`src/rtl/imem_boot_loader_if.sv`:
```
// Byte-stream input and instruction-memory write port of the boot loader.
interface imem_boot_loader_if #(
  parameter int WORD_W = 32,
  parameter int BYTE_W = 8,
  parameter int ADDR_W = 10
);
  logic [BYTE_W-1:0] s_data;
  logic              s_valid;
  logic              s_ready;
  logic              mem_wen;
  logic [ADDR_W-1:0] mem_addr;
  logic [WORD_W-1:0] mem_wdata;

  modport master (output s_data, s_valid, input s_ready, mem_wen, mem_addr, mem_wdata);
  modport slave  (input s_data, s_valid, output s_ready, mem_wen, mem_addr, mem_wdata);
endinterface

```
`src/rtl/imem_boot_loader.sv`:
```
// Packs a byte stream into words and writes them to imem from address 0, then enables the CPU.
// Latency NB+1 cycles per word; s_ready only in COLLECT, s_valid gaps simply stall packing.
module imem_boot_loader #(
  parameter int WORD_W     = 32,
  parameter int BYTE_W     = 8,
  parameter int DEPTH      = 1024,
  parameter int ADDR_W     = 10,
  parameter bit BIG_ENDIAN = 1'b0
) (
  input  logic              clk,
  input  logic              rst,
  input  logic              start,
  input  logic [ADDR_W:0]   len,
  input  logic              abort,
  imem_boot_loader_if.slave bus,
  output logic              cpu_enable,
  output logic              busy,
  output logic              err
);
  localparam int NB   = WORD_W / BYTE_W;
  localparam int BC_W = (NB > 1) ? $clog2(NB) : 1;
  localparam logic [ADDR_W:0] DEPTH_L   = (ADDR_W+1)'(DEPTH);
  localparam logic [BC_W-1:0] LAST_BYTE = BC_W'(NB-1);

  typedef enum logic [1:0] {IDLE, COLLECT, WRITE, RUN} state_t;

  state_t            state, state_nxt;
  logic [BC_W-1:0]   byte_cnt, byte_cnt_nxt;
  logic [ADDR_W-1:0] word_cnt, word_cnt_nxt;
  logic [ADDR_W:0]   len_q, len_nxt;
  logic [WORD_W-1:0] pack_q, pack_nxt;
  logic [ADDR_W-1:0] addr_q, addr_nxt;
  logic [WORD_W-1:0] wdata_q, wdata_nxt;
  logic              err_q, err_nxt;
  logic              wen_q, run_q, busy_q;
  int                lane;

  always_comb begin
    state_nxt    = state;
    byte_cnt_nxt = byte_cnt;
    word_cnt_nxt = word_cnt;
    len_nxt      = len_q;
    pack_nxt     = pack_q;
    addr_nxt     = addr_q;
    wdata_nxt    = wdata_q;
    err_nxt      = err_q;
    lane         = BIG_ENDIAN ? (NB - 1 - int'(byte_cnt)) : int'(byte_cnt);

    if (abort) begin
      // partial word is dropped; already written words stay in memory
      state_nxt    = IDLE;
      byte_cnt_nxt = '0;
      word_cnt_nxt = '0;
    end else begin
      case (state)
        IDLE: begin
          if (start) begin
            if (len > DEPTH_L) begin
              err_nxt = 1'b1;
            end else begin
              err_nxt = 1'b0;
              if (len == '0) begin
                state_nxt = RUN;
              end else begin
                len_nxt      = len;
                byte_cnt_nxt = '0;
                word_cnt_nxt = '0;
                state_nxt    = COLLECT;
              end
            end
          end
        end
        COLLECT: begin
          if (bus.s_valid) begin
            pack_nxt[lane*BYTE_W +: BYTE_W] = bus.s_data;
            if (byte_cnt == LAST_BYTE) begin
              byte_cnt_nxt = '0;
              addr_nxt     = word_cnt;
              wdata_nxt    = pack_nxt;
              state_nxt    = WRITE;
            end else begin
              byte_cnt_nxt = byte_cnt + 1'b1;
            end
          end
        end
        WRITE: begin
          if (({1'b0, word_cnt} + (ADDR_W+1)'(1)) == len_q) begin
            state_nxt = RUN;
          end else begin
            word_cnt_nxt = word_cnt + 1'b1;
            byte_cnt_nxt = '0;
            state_nxt    = COLLECT;
          end
        end
        default: ;
      endcase
    end
  end

  always_ff @(posedge clk or posedge rst) begin
    if (rst) begin
      state    <= IDLE;
      byte_cnt <= '0;
      word_cnt <= '0;
      len_q    <= '0;
      pack_q   <= '0;
      addr_q   <= '0;
      wdata_q  <= '0;
      err_q    <= 1'b0;
      wen_q    <= 1'b0;
      run_q    <= 1'b0;
      busy_q   <= 1'b0;
    end else begin
      state    <= state_nxt;
      byte_cnt <= byte_cnt_nxt;
      word_cnt <= word_cnt_nxt;
      len_q    <= len_nxt;
      pack_q   <= pack_nxt;
      addr_q   <= addr_nxt;
      wdata_q  <= wdata_nxt;
      err_q    <= err_nxt;
      wen_q    <= (state_nxt == WRITE);
      run_q    <= (state_nxt == RUN);
      busy_q   <= (state_nxt == COLLECT) || (state_nxt == WRITE);
    end
  end

  assign bus.s_ready   = (state == COLLECT) && !abort;
  assign bus.mem_wen   = wen_q;
  assign bus.mem_addr  = addr_q;
  assign bus.mem_wdata = wdata_q;
  assign cpu_enable    = run_q;
  assign busy          = busy_q;
  assign err           = err_q;
endmodule

```
`src/flat_wrapper.sv`:
```
// flat-port wrapper written by rule: the top's interface ports become plain ports
module imem_boot_loader_flat 
#(
  parameter int WORD_W     = 32,
  parameter int BYTE_W     = 8,
  parameter int DEPTH      = 1024,
  parameter int ADDR_W     = 10,
  parameter bit BIG_ENDIAN = 1'b0
)
  (clk, rst, start, len, abort, cpu_enable, busy, err, bus_s_data, bus_s_valid, bus_s_ready, bus_mem_wen, bus_mem_addr, bus_mem_wdata);
  imem_boot_loader_if #(.WORD_W(WORD_W), .BYTE_W(BYTE_W), .ADDR_W(ADDR_W)) bus_i ();
  input  logic clk;
  input  logic rst;
  input  logic start;
  input  logic [ADDR_W:0] len;
  input  logic abort;
  output logic cpu_enable;
  output logic busy;
  output logic err;
  input wire logic [$bits(bus_i.s_data)-1:0] bus_s_data;
  input wire logic [$bits(bus_i.s_valid)-1:0] bus_s_valid;
  output wire logic [$bits(bus_i.s_ready)-1:0] bus_s_ready;
  output wire logic [$bits(bus_i.mem_wen)-1:0] bus_mem_wen;
  output wire logic [$bits(bus_i.mem_addr)-1:0] bus_mem_addr;
  output wire logic [$bits(bus_i.mem_wdata)-1:0] bus_mem_wdata;
  assign bus_i.s_data = bus_s_data;
  assign bus_i.s_valid = bus_s_valid;
  assign bus_s_ready = bus_i.s_ready;
  assign bus_mem_wen = bus_i.mem_wen;
  assign bus_mem_addr = bus_i.mem_addr;
  assign bus_mem_wdata = bus_i.mem_wdata;
  imem_boot_loader #(.WORD_W(WORD_W), .BYTE_W(BYTE_W), .DEPTH(DEPTH), .ADDR_W(ADDR_W), .BIG_ENDIAN(BIG_ENDIAN)) u_core (.clk(clk), .rst(rst), .start(start), .len(len), .abort(abort), .bus(bus_i), .cpu_enable(cpu_enable), .busy(busy), .err(err));
endmodule
```
`config.mk`:
```
export PLATFORM = ihp-sg13g2
export DESIGN_NAME = imem_boot_loader_flat
export DESIGN_NICKNAME = d
export VERILOG_FILES = /design/src/rtl/imem_boot_loader_if.sv /design/src/rtl/imem_boot_loader.sv /design/src/flat_wrapper.sv
export SDC_FILE = /design/constraint.sdc
export NUM_CORES = 1
export LEC_CHECK = 0
export BUFFER_PORTS_ARGS = -buffer_cell sg13g2_buf_4
export CAP_MARGIN = 30
export CELL_PAD_IN_SITES_DETAIL_PLACEMENT = 0
export CELL_PAD_IN_SITES_GLOBAL_PLACEMENT = 1
export CORE_MARGIN = 35
export CORE_UTILIZATION = 42
export DETAILED_ROUTE_END_ITERATION = 7
export PLACE_DENSITY_LB_ADDON = 0.1
export SLEW_MARGIN = 30
export SYNTH_ARGS = -nofsm -noshare
export SYNTH_HDL_FRONTEND = slang
export SYNTH_SLANG_ARGS = --single-unit
```
`constraint.sdc`:
```
create_clock -name clk -period 2.5 [get_ports clk]
set_clock_uncertainty 0.05 [all_clocks]
set_input_delay 0.625 -clock clk [delete_from_list [all_inputs] [get_ports clk]]
set_output_delay 0.625 -clock clk [all_outputs]
set_load 0.03 [all_outputs]
```
# Word-level counts from Yosys, hierarchy flattened
# Index checks and enable logic that the tools add are counted.
# totals
rom_bits	0
regBits	103
ramBits	0
out_inout_bits	47
latch_bits	0
inputBits	24
mem_count	0
word_cells	70
# classes
n_div	0
eq_ne	12
n_shift	2
add_sub_neg	4
n_lt_le_gt_ge	1
reduce_logical	13
n_mux	24
bitwise	3
n_mul	0
# ops
operator	n
$mux W10	5
$neg A5 Y33	1
$shift A8 B33 Y32 const A	1
$shiftx A8 B33 Y32	1
$bwmux W32	1
$mux W2	14
$pmux W10 S2	1
$ne A3 B3 Y1 const B	5
$pmux W2 S3	2
$add A10 B1 Y11 const B	1
$eq A11 B11 Y1	1
$gt A11 B11 Y1 const B	1
$logic_not A11 Y1	1
$add A10 B1 Y10 const B	1
$reduce_and A5 Y1	2
$eq A2 B2 Y1 const B	4
$reduce_and A3 Y1	2
$reduce_and A6 Y1	1
$eq A2 B1 Y1 const B	2
$reduce_and A4 Y1	1
$reduce_bool A4 Y1	1
$not A1 Y1	3
$reduce_bool A3 Y1	1
$add A2 B1 Y2 const B	1
5 further kinds	5

# Depth between registers and ports, before layout
# Gate-level depths: netlist (run 1).
# depth
word_depth	8
ltp_mapped	11
depth_no_buf	7

# Worst setup path after synthesis (run 1)
# No wires, ideal clock.
# synth_path
path_kind	input to register
from	in abort
to	reg u_core.word_cnt[8]
cell_stages	10
t_required_ps	2333
setup_slack_ps	623
path_buffers	4
setup_time_ps	117
arrival_time_ps	1710
path_cell_list	buf_4 -> nand2b_1 -> buf_8 -> or3_1 -> a221oi_1 -> and4_1 -> buf_8 -> or2_2 -> buf_8 -> a21o_1
# synth_via
elab_chain_cells	2
elab_cells_between_ends	7
cone_classes	4 x eq/ne; 1 x mux; 2 x reduce/logical
# synth_rtl
element	line_no	rtl
start, declared	flat_wrapper.sv:16	input logic abort;
$ne A3 B3 Y1 (no line) or $reduce_bool A3 Y1 (tied branches)	--	
$reduce_and A5 Y1 (no line)	--	
end signal, assigned	imem_boot_loader.sv:116	word_cnt <= word_cnt_nxt;
end, declared	imem_boot_loader.sv:29	logic [ADDR_W-1:0] word_cnt, word_cnt_nxt;
# Several ways; a longest one is shown, not always the timed one.
# A chain may end at the register's enable or synchronous reset.

# Worst setup path in the final report (run 1)
# layout_path
from	reg u_core.word_cnt[3]
to	reg u_core.word_cnt[2]
# layout_via
elab_chain_cells	4
# layout_rtl
element	line_no	rtl
$add A10 B1 Y11	imem_boot_loader.sv:87	if (({1'b0, word_cnt} + (ADDR_W+1)'(1)) == len_q) begin
$eq A11 B11 Y1	imem_boot_loader.sv:87	
$ne A3 B3 Y1 (no line)	--	
$reduce_and A5 Y1 (no line)	--	
# No other way between the ends.

==> flow_summary.yaml, run 1 <==
outcome:
  status: "complete, but fails checks"
  violations: "max-fanout violations"
finish:
  num-fill-cells: 1065
  area_growth_syn_to_layout_pct: 19.97
  final_layout_size_suffix_gt1_share_pct: 20.08
  n_antenna_cell: 0
  fin_nets: 558
clock_network:
  cts.sinks: 95
  cts_hold_buffers: 0
  cts_tree: "done"
  clk_latency_ns: 0.29
  path_clk_slew_ns: 0.03
  postCtsSetupRepairBufs: 0
  cts_buffer_depth: 2
  ctsRootBufferMaster: "buf_8"
  numCtsBuffers: 17
  cts_resized: 0
  htree_levels: 4
hold_path:
  worst_hold_path_type: "reg -> reg"
  holdPathEnd: "u_core.err"
  holdPathStages: 2
  hp-start: "u_core.err"
routing:
  vias: 3253
  via_per_inst: 6.103
  drc: 0
  first_pass_iters: 4
  wl_per_cell_um: 29.92
  dr.first_iter.drc_count: 169
  ant_nets: 0
  drt_wl_total_um: 15950
critical_path:
  r2r_start: "u_core.word_cnt[3]"
  path_buf_inv: 0
  path_cells: "and4_2 -> nand2_2 -> or3_1 -> a221oi_1 -> and4_1 -> or2_2 -> a21o_1"
  r2r_setup_slack_ns: 0.65
  cp_slowest_cell: "and4_1"
  cpPeakStageDelay_ns: 0.34
  start_kind: "flop"
  arrival_ns: 1.98
  r2r-end: "u_core.word_cnt[2]"
  cp.required_ns: 2.63
  rr_worst_depth: 7
  critPathCaptureType: "flop"
  worst-setup-path-type: "reg -> reg"
  cp_top_family: "simple AND/OR/NAND/NOR gates"
  crit_fanout: 8
floorplanning:
  core_area_mm2: 0.01933
  die_w_um: 212.1
  die-area_mm2: 0.04500
  initial_core_util_pct: 43.88
  io_pins: 71
  taps: 0
  fp.dieH_um: 212.1
  rows: 36
global_route:
  grtUsageTotal_pct: 4.893
  antenna_found_initial: 0
  grt-ovfl-total: 0
  first_global_vias: 3678
  grt_max_degree: 17
  grt_first_pass_wirelength_um: 25190
timing:
  slew_headroom_pct: 86.54
  slew_violations: 0
  period_needed_ns: 1.850
  fin_crit_sh_pct: 74.01
  fin_setup_tns_ns: 0
  hold_viol: 0
  rsz0062_at_grt: "false"
  finalSetupViolCount: 0
  worst_pin_slew_ns: 0.3375
  drv_fanout: 1
  setup_ws_ns: 0.6498
  fmax_mhz: 540.5
  holdWs_ns: 0.2425
pwr:
  p_int_w: 0.003488
  vdd_ir_drop_max_uv: 7167
  totalPowerFinal_w: 0.004184
  combPwrFrac_pct: 9.8
  seq_power_share_pct: 56.7
  power.density_mw_per_mm2: 411.1
  switching_share_pct: 16.61
  p_switching_w: 0.0006951
  pwr-share-clk_pct: 33.4
  p_leak_nw: 644.8
yosys:
  synthDistinctLibCells: 36
  post_synth_inst_count: 442
  ys_warn_count: 1
  synth-seq-area-share_pct: 54.86
  syn_area_mm2: 0.008484
  synth.net_count: 466
  avgSynthCellArea_um2: 19.19
  ys_ff_latch: 95
  synthFlopType: "dfrbpq_1"
placement:
  dp_slack_ns: 0.5120
  place_hpwl_um: 12750
  gp_congestion: 0.5115
  io_buffer_count: 70
job:
  max-cap-violations: 0
-- worst min-delay path, stage by stage (launching register included) --
cell	delay, ns
dfrbpq_1	0.18
nand2_1	0.04
o21ai_1	0.04
-- cell families (layout without fill, tap and decap cells) --
group	after synthesis	count (layout)	share of synthesized area (%)
XOR/XNOR	9	9	1.540
AO/OA/AOI/OAI	82	82	9.323
multiplexers	54	54	11.59
buffers and inverters	52	143	6.116
AND/OR/NAND/NOR	150	150	16.57
flip-flops	95	95	54.86
-- power by group through the flow --
stage	clock, W	sequential, W	combinational, W
floorplan	0	0.00238	0.000312
global placement	0	0.00239	0.000409
detailed placement	0	0.00240	0.000413
CTS	0.00142	0.00238	0.000417
global route	0.00149	0.00239	0.000460
finish	0.00140	0.00237	0.000411
-- flip-flops by register name (all words and copies together), names as in the netlist --
name / cells
u_core.pack_q: 24
u_core.state: 2
u_core.bus.mem_wen: 1
u_core.bus.mem_wdata: 32
u_core.err: 1
u_core.cpu_enable: 1
u_core.len_q: 11
u_core.byte_cnt: 2
u_core.word_cnt: 10
u_core.busy: 1
u_core.bus.mem_addr: 10
-- area by class of cell --
class                           count  area (um^2)  share of cell area [%]
Clock inverter                      1        5.443                 0.05348
Timing Repair Buffer              115         1403                   13.78
Inverter                           10        56.25                  0.5526
Multi-Input combinational cell    295         3311                   32.53
Sequential cell                    95         4654                   45.72
Clock buffer                       17        749.3                   7.362
-- cells in the mapped netlist (6+ instances only) --
cell / instances / share of area, %
inv_1: 10 / 0.64
buf_8: 7 / 1.9
nor2b_1: 31 / 3.3
nand2_1: 11 / 0.94
a21o_1: 9 / 1.3
nor3_1: 7 / 0.75
nor2_1: 35 / 3.0
nand3b_1: 7 / 1.0
dfrbpq_1: 95 / 55
mux2_1: 52 / 11
a21oi_1: 54 / 5.8
nand3_1: 20 / 2.1
buf_4: 6 / 1.0
buf_1: 28 / 2.4
o21ai_1: 15 / 1.6
-- placed cells by master, fill, tap and decap left out, types with 2 or more instances in the layout --
cell type,Yosys,final
nor4_1,2,2
nand2b_1,5,5
buf_16,0,16
xor2_1,4,4
nand2_1,11,11
nand3_1,20,20
buf_4,6,70
buf_8,7,4
and4_1,5,5
and3_1,2,2
a22oi_1,2,2
or3_1,4,4
mux2_1,52,52
buf_1,28,36
xnor2_1,5,5
nand3b_1,7,7
dfrbpq_1,95,95
o21ai_1,15,15
inv_1,10,10
and2_1,5,5
nor2b_1,31,31
nand4_1,5,5
nor2_1,35,35
or2_1,3,3
or4_2,3,3
buf_2,1,6
nor3_1,7,7
mux2_2,2,2
a21oi_1,54,54
a21o_1,9,9
-- stage by stage --
step | instance area (um^2) | util [%] | cells
floorplan | 8486 | - | 442
global placement | 9424 | 48.74 | 515
detailed placement | 9424 | 48.74 | 515
CTS | 10180 | 52.65 | 533
global route | 10180 | 52.65 | 533
finish | 10180 | 52.65 | 533
-- worst max-delay path by stage --
stage	startpoint	to	slack, ns	cells after the start
floorplan	abort	u_core.word_cnt[8]	0.62	10
global placement	len[0]	u_core.word_cnt[1]	0.53	8
detailed placement	bus_s_valid	u_core.bus.mem_wdata[16]	0.51	9
CTS	u_core.word_cnt[3]	u_core.word_cnt[9]	0.63	7
global route	u_core.word_cnt[3]	u_core.word_cnt[9]	0.51	7
finish	u_core.word_cnt[3]	u_core.word_cnt[2]	0.65	7
-- routing by layer --
layer / wire length, um / share of wire (%) / GRT usage [%] / up-vias
Metal5: 0 / 0 / 0 / -
Metal4: 45 / 0.28 / 0 / 0
Metal2: 7372 / 46 / 10.19 / 1458
Metal3: 8532 / 53 / 9.413 / 14
Metal1: - / - / - / 1781
(Power assumes the default switching activity.)
==> run 2, diff against run 1 <==
Clock period 2.5 ns to 1.6 ns, I/O delays scaled along.
==> run 2 against run 1 <==
Effect of this change:
- the run still ends with max-fanout violations unresolved
- die area is the same
- wire length up 4.2%
- global-route usage rose by 0.15 points
- register-to-register slack got worse by 0.62 ns
- count of clock-buffer cells in the layout unchanged
- largest cell class unchanged
- largest power group unchanged
- highest routed layer unchanged
==> flow_summary.yaml, run 2 (synthesis gave the netlist of run 1 again) <==
outcome:
  status: "complete, but fails checks"
  violations: "max-fanout violations"
finish:
  num-fill-cells: 1037
  design_area_mm2: 0.01055
  area_growth_syn_to_layout_pct: 24.32
  n_antenna_cell: 0
  final_cell_mix: "dfrbpq_1 (94), buf_4 (73), a21oi_1 (54)"
  multiInputGateArea_mm2: 0.003326
  seq_area_mm2: 0.004656
  fin_nets: 589
  final_layout_size_suffix_gt1_share_pct: 23.58
  post-route-util_pct: 54.55
  final_common_cell: "dfrbpq_1"
  largest_reg_flops: 32
placement:
  gp_congestion: 0.5150
  place_hpwl_um: 13340
  io_buffer_count: 70
  dpl_cell_area_mm2: 0.009702
routing:
  drt-metal2-wl_um: 7993
  drt_wl_total_um: 16620
  drc: 0
  via_per_inst: 6.080
  top_layer_used: "Metal4"
  wl_per_cell_um: 29.46
  vias: 3429
  first_pass_iters: 4
  metal4WireLength_um: 105
  ant_nets: 0
  metal3WireLength_um: 8519
  dr.first_iter.drc_count: 87
floorplanning:
  io_pins: 71
  initial_core_util_pct: 43.88
  rows: 36
  die-area_mm2: 0.04500
  fp.dieH_um: 212.1
  die_w_um: 212.1
  core_area_mm2: 0.01933
  taps: 0
critical_path:
  cp_top_family: "simple AND/OR/NAND/NOR gates"
  cpPeakStageDelay_ns: 0.25
  path_buf_inv: 1
  critPathCaptureType: "flop"
  crit_fanout: 6
  cp.required_ns: 1.72
  start_kind: "flop"
  arrival_ns: 1.69
  cp_slowest_cell: "and4_2"
  worst-setup-path-type: "reg -> reg"
  path_cells: "and4_2 -> buf_8 -> nand2_2 -> or3_1 -> a221oi_1 -> and4_2 -> or2_2 -> a21o_1"
  cpMostUsedCell: "and4_2"
global_route:
  grt-ovfl-total: 0
  first_global_vias: 3874
  grtUsageTotal_pct: 5.040
  antenna_found_initial: 0
  grt_first_pass_wirelength_um: 26110
  grt_max_degree: 17
pwr:
  seq_power_share_pct: 56.6
  p_switching_w: 0.001097
  switching_share_pct: 16.73
  p_leak_nw: 631.5
  p_int_w: 0.005458
  vdd_ir_drop_max_uv: 7287
  totalPowerFinal_w: 0.006555
  combPwrFrac_pct: 10.0
  power.density_mw_per_mm2: 621.5
  pwr-share-clk_pct: 33.4
hold_path:
  worst_hold_path_type: "reg -> reg"
clock_network:
  path_clk_slew_ns: 0.03
  cts_tree: "done"
  clk_latency_ns: 0.29
  ctsRootBufferMaster: "buf_8"
  numCtsBuffers: 17
  cts_hold_buffers: 0
  htree_levels: 4
  cts_buffer_depth: 2
  cts.sinks: 95
timing:
  period_needed_ns: 1.570
  slew_violations: 0
  worst_pin_slew_ns: 0.2784
  fin_crit_sh_pct: 98.13
  slew_headroom_pct: 88.89
  fmax_mhz: 636.9
  drv_fanout: 1
  finalSetupViolCount: 0
  hold_viol: 0
  rsz0062_at_grt: "true"
job:
  max-cap-violations: 0
-- run 2: metrics by stage --
step           hold slack, ns  setup TNS [ns]  std cells  setup slack (ns)
2_1_floorplan          0.2468        -0.06180        442          -0.01309
6_report               0.2494               0        564           0.02991
4_1_cts                0.2456               0        561          0.009200
3_3_place_gp           0.2331               0        541           0.01510
5_1_grt                0.2327         -0.4903        564          -0.06288
3_5_place_dp           0.2307        -0.01280        541          -0.01252
-- run 2: tightest hold or removal path, stage by stage (launching register included) --
cell and delay (ns):
dfrbpq_1 0.18, nand2_1 0.04, o21ai_1 0.05
-- run 2: final timing paths --
path                            cells past startpoint                from  slack [ns]                 endpoint
worst max-delay path                                8  u_core.word_cnt[0]        0.03       u_core.word_cnt[7]
worst min-delay path                                2          u_core.err        0.25               u_core.err
worst max register to register                      8  u_core.word_cnt[0]        0.03       u_core.word_cnt[7]
worst min register to register                      2          u_core.err        0.25               u_core.err
max in group asynchronous                           4                 rst        0.70  u_core.bus.mem_wdata[1]
min in group asynchronous                           3                 rst        0.47              u_core.busy
-- run 2: per-layer routing --
metal,global-route usage [%],vias up
Metal1,-,1846
Metal2,10.84,1561
Metal3,9.421,22
Metal4,0,0
Metal5,0,-
-- run 2: power groups by stage --
stage                     clock [W]  combinational, W  sequential (W)
after floorplan                   0          0.000491         0.00371
after global placement            0          0.000647         0.00374
after detailed placement          0          0.000659         0.00374
after CTS                   0.00222          0.000661         0.00371
after global routing        0.00231          0.000732         0.00373
final                       0.00219          0.000655         0.00371
-- run 2: what timing repair did --
action | CTS | global route
resized for setup | 4 | 9
pin swaps | 3 | 9
gates cloned | 0 | 0
setup buffers | 2 | 3
setup endpoints to repair | 5 | 12
-- run 2: area by class of cell --
| class | count | area share [%] |
|---|---|---|
| clock buffer | 17 | 7.105 |
| clock inverter | 1 | 0.05161 |
| inverter | 10 | 0.5333 |
| multi-input combinational | 295 | 31.53 |
| sequential | 95 | 44.14 |
| timing repair buffer | 146 | 16.64 |
==> run 3, diff against run 2 <==
Settings changed: CELL_PAD_IN_SITES_DETAIL_PLACEMENT 0 to default, CELL_PAD_IN_SITES_GLOBAL_PLACEMENT 1 to default, CORE_UTILIZATION 42 to 50, CTS_BUF_LIST from default to sg13g2_buf_8.
==> run 3 against run 2 <==
Effect of this change:
- critical path depth is the same
- the run still ends with max-fanout violations unresolved
- final cell count grew 0.71%
- setup slack gained 0.0052 ns
- register-to-register slack is essentially flat
- hold slack gained 0.0010 ns
- sequential power is essentially flat
- wire length shrank 6.0%
- die area shrank 11%
- core utilization grew 8.2 points
- first-iteration DRC count grew 45%
- combinational power shrank 1%
- count of clock-buffer cells in the layout is the same
- critical endpoint unchanged
==> flow_summary.yaml, run 3 (synthesis gave the netlist of run 1 again) <==
outcome:
  status: "complete, but fails checks"
  violations: "max-fanout violations"
floorplanning:
  io_pins: 71
  taps: 0
  rows: 33
  die_w_um: 200.3
  initial_core_util_pct: 52.29
  fp.dieH_um: 200.3
  core_area_mm2: 0.01623
  die-area_mm2: 0.04010
routing:
  dr.first_iter.drc_count: 126
  drt_wl_total_um: 15630
  drt-metal2-wl_um: 7201
  metal4WireLength_um: 145
  vias: 3357
  metal3WireLength_um: 8277
  drc: 0
  via_per_inst: 5.910
  wl_per_cell_um: 27.51
  ant_nets: 0
  first_pass_iters: 4
global_route:
  grt_max_degree: 17
  grt-ovfl-total: 0
  grt_first_pass_wirelength_um: 24240
  grtUsageTotal_pct: 5.350
  antenna_found_initial: 0
  first_global_vias: 3651
clock_network:
  path_clk_slew_ns: 0.03
  cts_buffer_depth: 2
  numCtsBuffers: 17
  cts.sinks: 95
  cts_tree: "done"
  ctsRootBufferMaster: "buf_8"
  clk_latency_ns: 0.23
  htree_levels: 4
critical_path:
  cp_top_family: "simple AND/OR/NAND/NOR gates"
  r2r_setup_slack_ns: 0.04
  path_buf_inv: 1
  cp_slowest_cell: "and4_2"
  start_kind: "flop"
  cp.required_ns: 1.66
  critPathCaptureType: "flop"
  path_cells: "and4_2 -> buf_8 -> nand2_2 -> or3_1 -> a221oi_1 -> and4_2 -> or2_2 -> a21o_1"
  arrival_ns: 1.63
  crit_cells: 8
  r2r_start: "u_core.word_cnt[0]"
  crit_fanout: 6
  cpPeakStageDelay_ns: 0.25
  worst-setup-path-type: "reg -> reg"
  r2r-end: "u_core.word_cnt[7]"
  cpMostUsedCell: "and4_2"
  rr_worst_depth: 8
timing:
  period_needed_ns: 1.565
  finalSetupViolCount: 0
  fin_crit_sh_pct: 97.81
  worst_pin_slew_ns: 0.2691
  drv_fanout: 1
  hold_viol: 0
  fmax_mhz: 639.0
  slew_violations: 0
  slew_headroom_pct: 89.27
  rsz0062_at_grt: "true"
pwr:
  power.density_mw_per_mm2: 558.4
  vdd_ir_drop_max_uv: 5999
  totalPowerFinal_w: 0.005687
  p_leak_nw: 454.2
finish:
  area_growth_syn_to_layout_pct: 20.04
  post-route-util_pct: 62.76
  final_layout_size_suffix_gt1_share_pct: 22.18
  n_antenna_cell: 0
  final_cell_mix: "dfrbpq_1 (95), buf_4 (71), buf_1 (55)"
  largest_reg_flops: 32
  final_common_cell: "dfrbpq_1"
  fin_nets: 593
placement:
  io_buffer_count: 70
  place_hpwl_um: 12590
  gp_congestion: 0.5080
hold_path:
  holdPathEnd: "u_core.err"
  worst_hold_path_type: "reg -> reg"
  hp-start: "u_core.err"
  holdPathStages: 2
job:
  max-cap-violations: 0
==> run 3: area by class of cell <==
class / count / area, um^2
Inverter: 10 / 56.25
Fill cell: 789 / 6042
Timing Repair Buffer: 150 / 1749
Clock inverter: 1 / 5.443
Sequential cell: 95 / 4654
Multi-Input combinational cell: 295 / 3319
Clock buffer: 17 / 401.0
==> run 3: through the flow <==
stage                     worst slack (ns)  cells  cell area, um^2  hold WS [ns]  TNS [ns]
final                              0.03512    568            10180        0.2505         0
after global routing              -0.05098    568            10180        0.2656   -0.4351
after CTS                          0.01297    558            10070        0.2496         0
after detailed placement          0.005952    540             9660        0.2367         0
after global placement             0.01091    540             9660        0.2336         0
after floorplan                   -0.01309    442             8517        0.2468  -0.06180
==> run 3: routing by layer <==
metal | global-route usage (%) | up-vias | part of all wire (%)
Metal1 | - | 1846 | -
Metal2 | 11.06 | 1495 | 46
Metal3 | 10.35 | 16 | 53
Metal4 | 0 | 0 | 0.93
Metal5 | 0 | - | 0
==> run 3: worst max-delay path by stage <==
| stage | endpoint | from |
|---|---|---|
| 6_report | u_core.word_cnt[7] | u_core.word_cnt[0] |
| 5_1_grt | u_core.word_cnt[9] | u_core.word_cnt[0] |
| 4_1_cts | u_core.word_cnt[8] | u_core.word_cnt[3] |
| 3_5_place_dp | u_core.len_q[2] | len[0] |
| 3_3_place_gp | u_core.len_q[5] | len[0] |
| 2_1_floorplan | u_core.word_cnt[8] | abort |
==> run 3: worst reg2reg max path: stages (launching register included) <==
cell	delay [ns]
dfrbpq_1	0.18
and4_2	0.21
buf_8	0.09
nand2_2	0.08
or3_1	0.16
a221oi_1	0.17
and4_2	0.25
or2_2	0.14
a21o_1	0.11
==> run 3: timing repair <==
action                     4_1_cts  5_1_grt
hold buffers                     0        0
resized for setup                0       10
setup buffers                    0       10
setup endpoints to repair        0       15
==> run 3: power breakdown <==
part / switching (W) / internal, W
Combinational: 0.000288 / 0.000359
Clock: 0.000560 / 0.000775
Sequential: 0.000106 / 0.00360
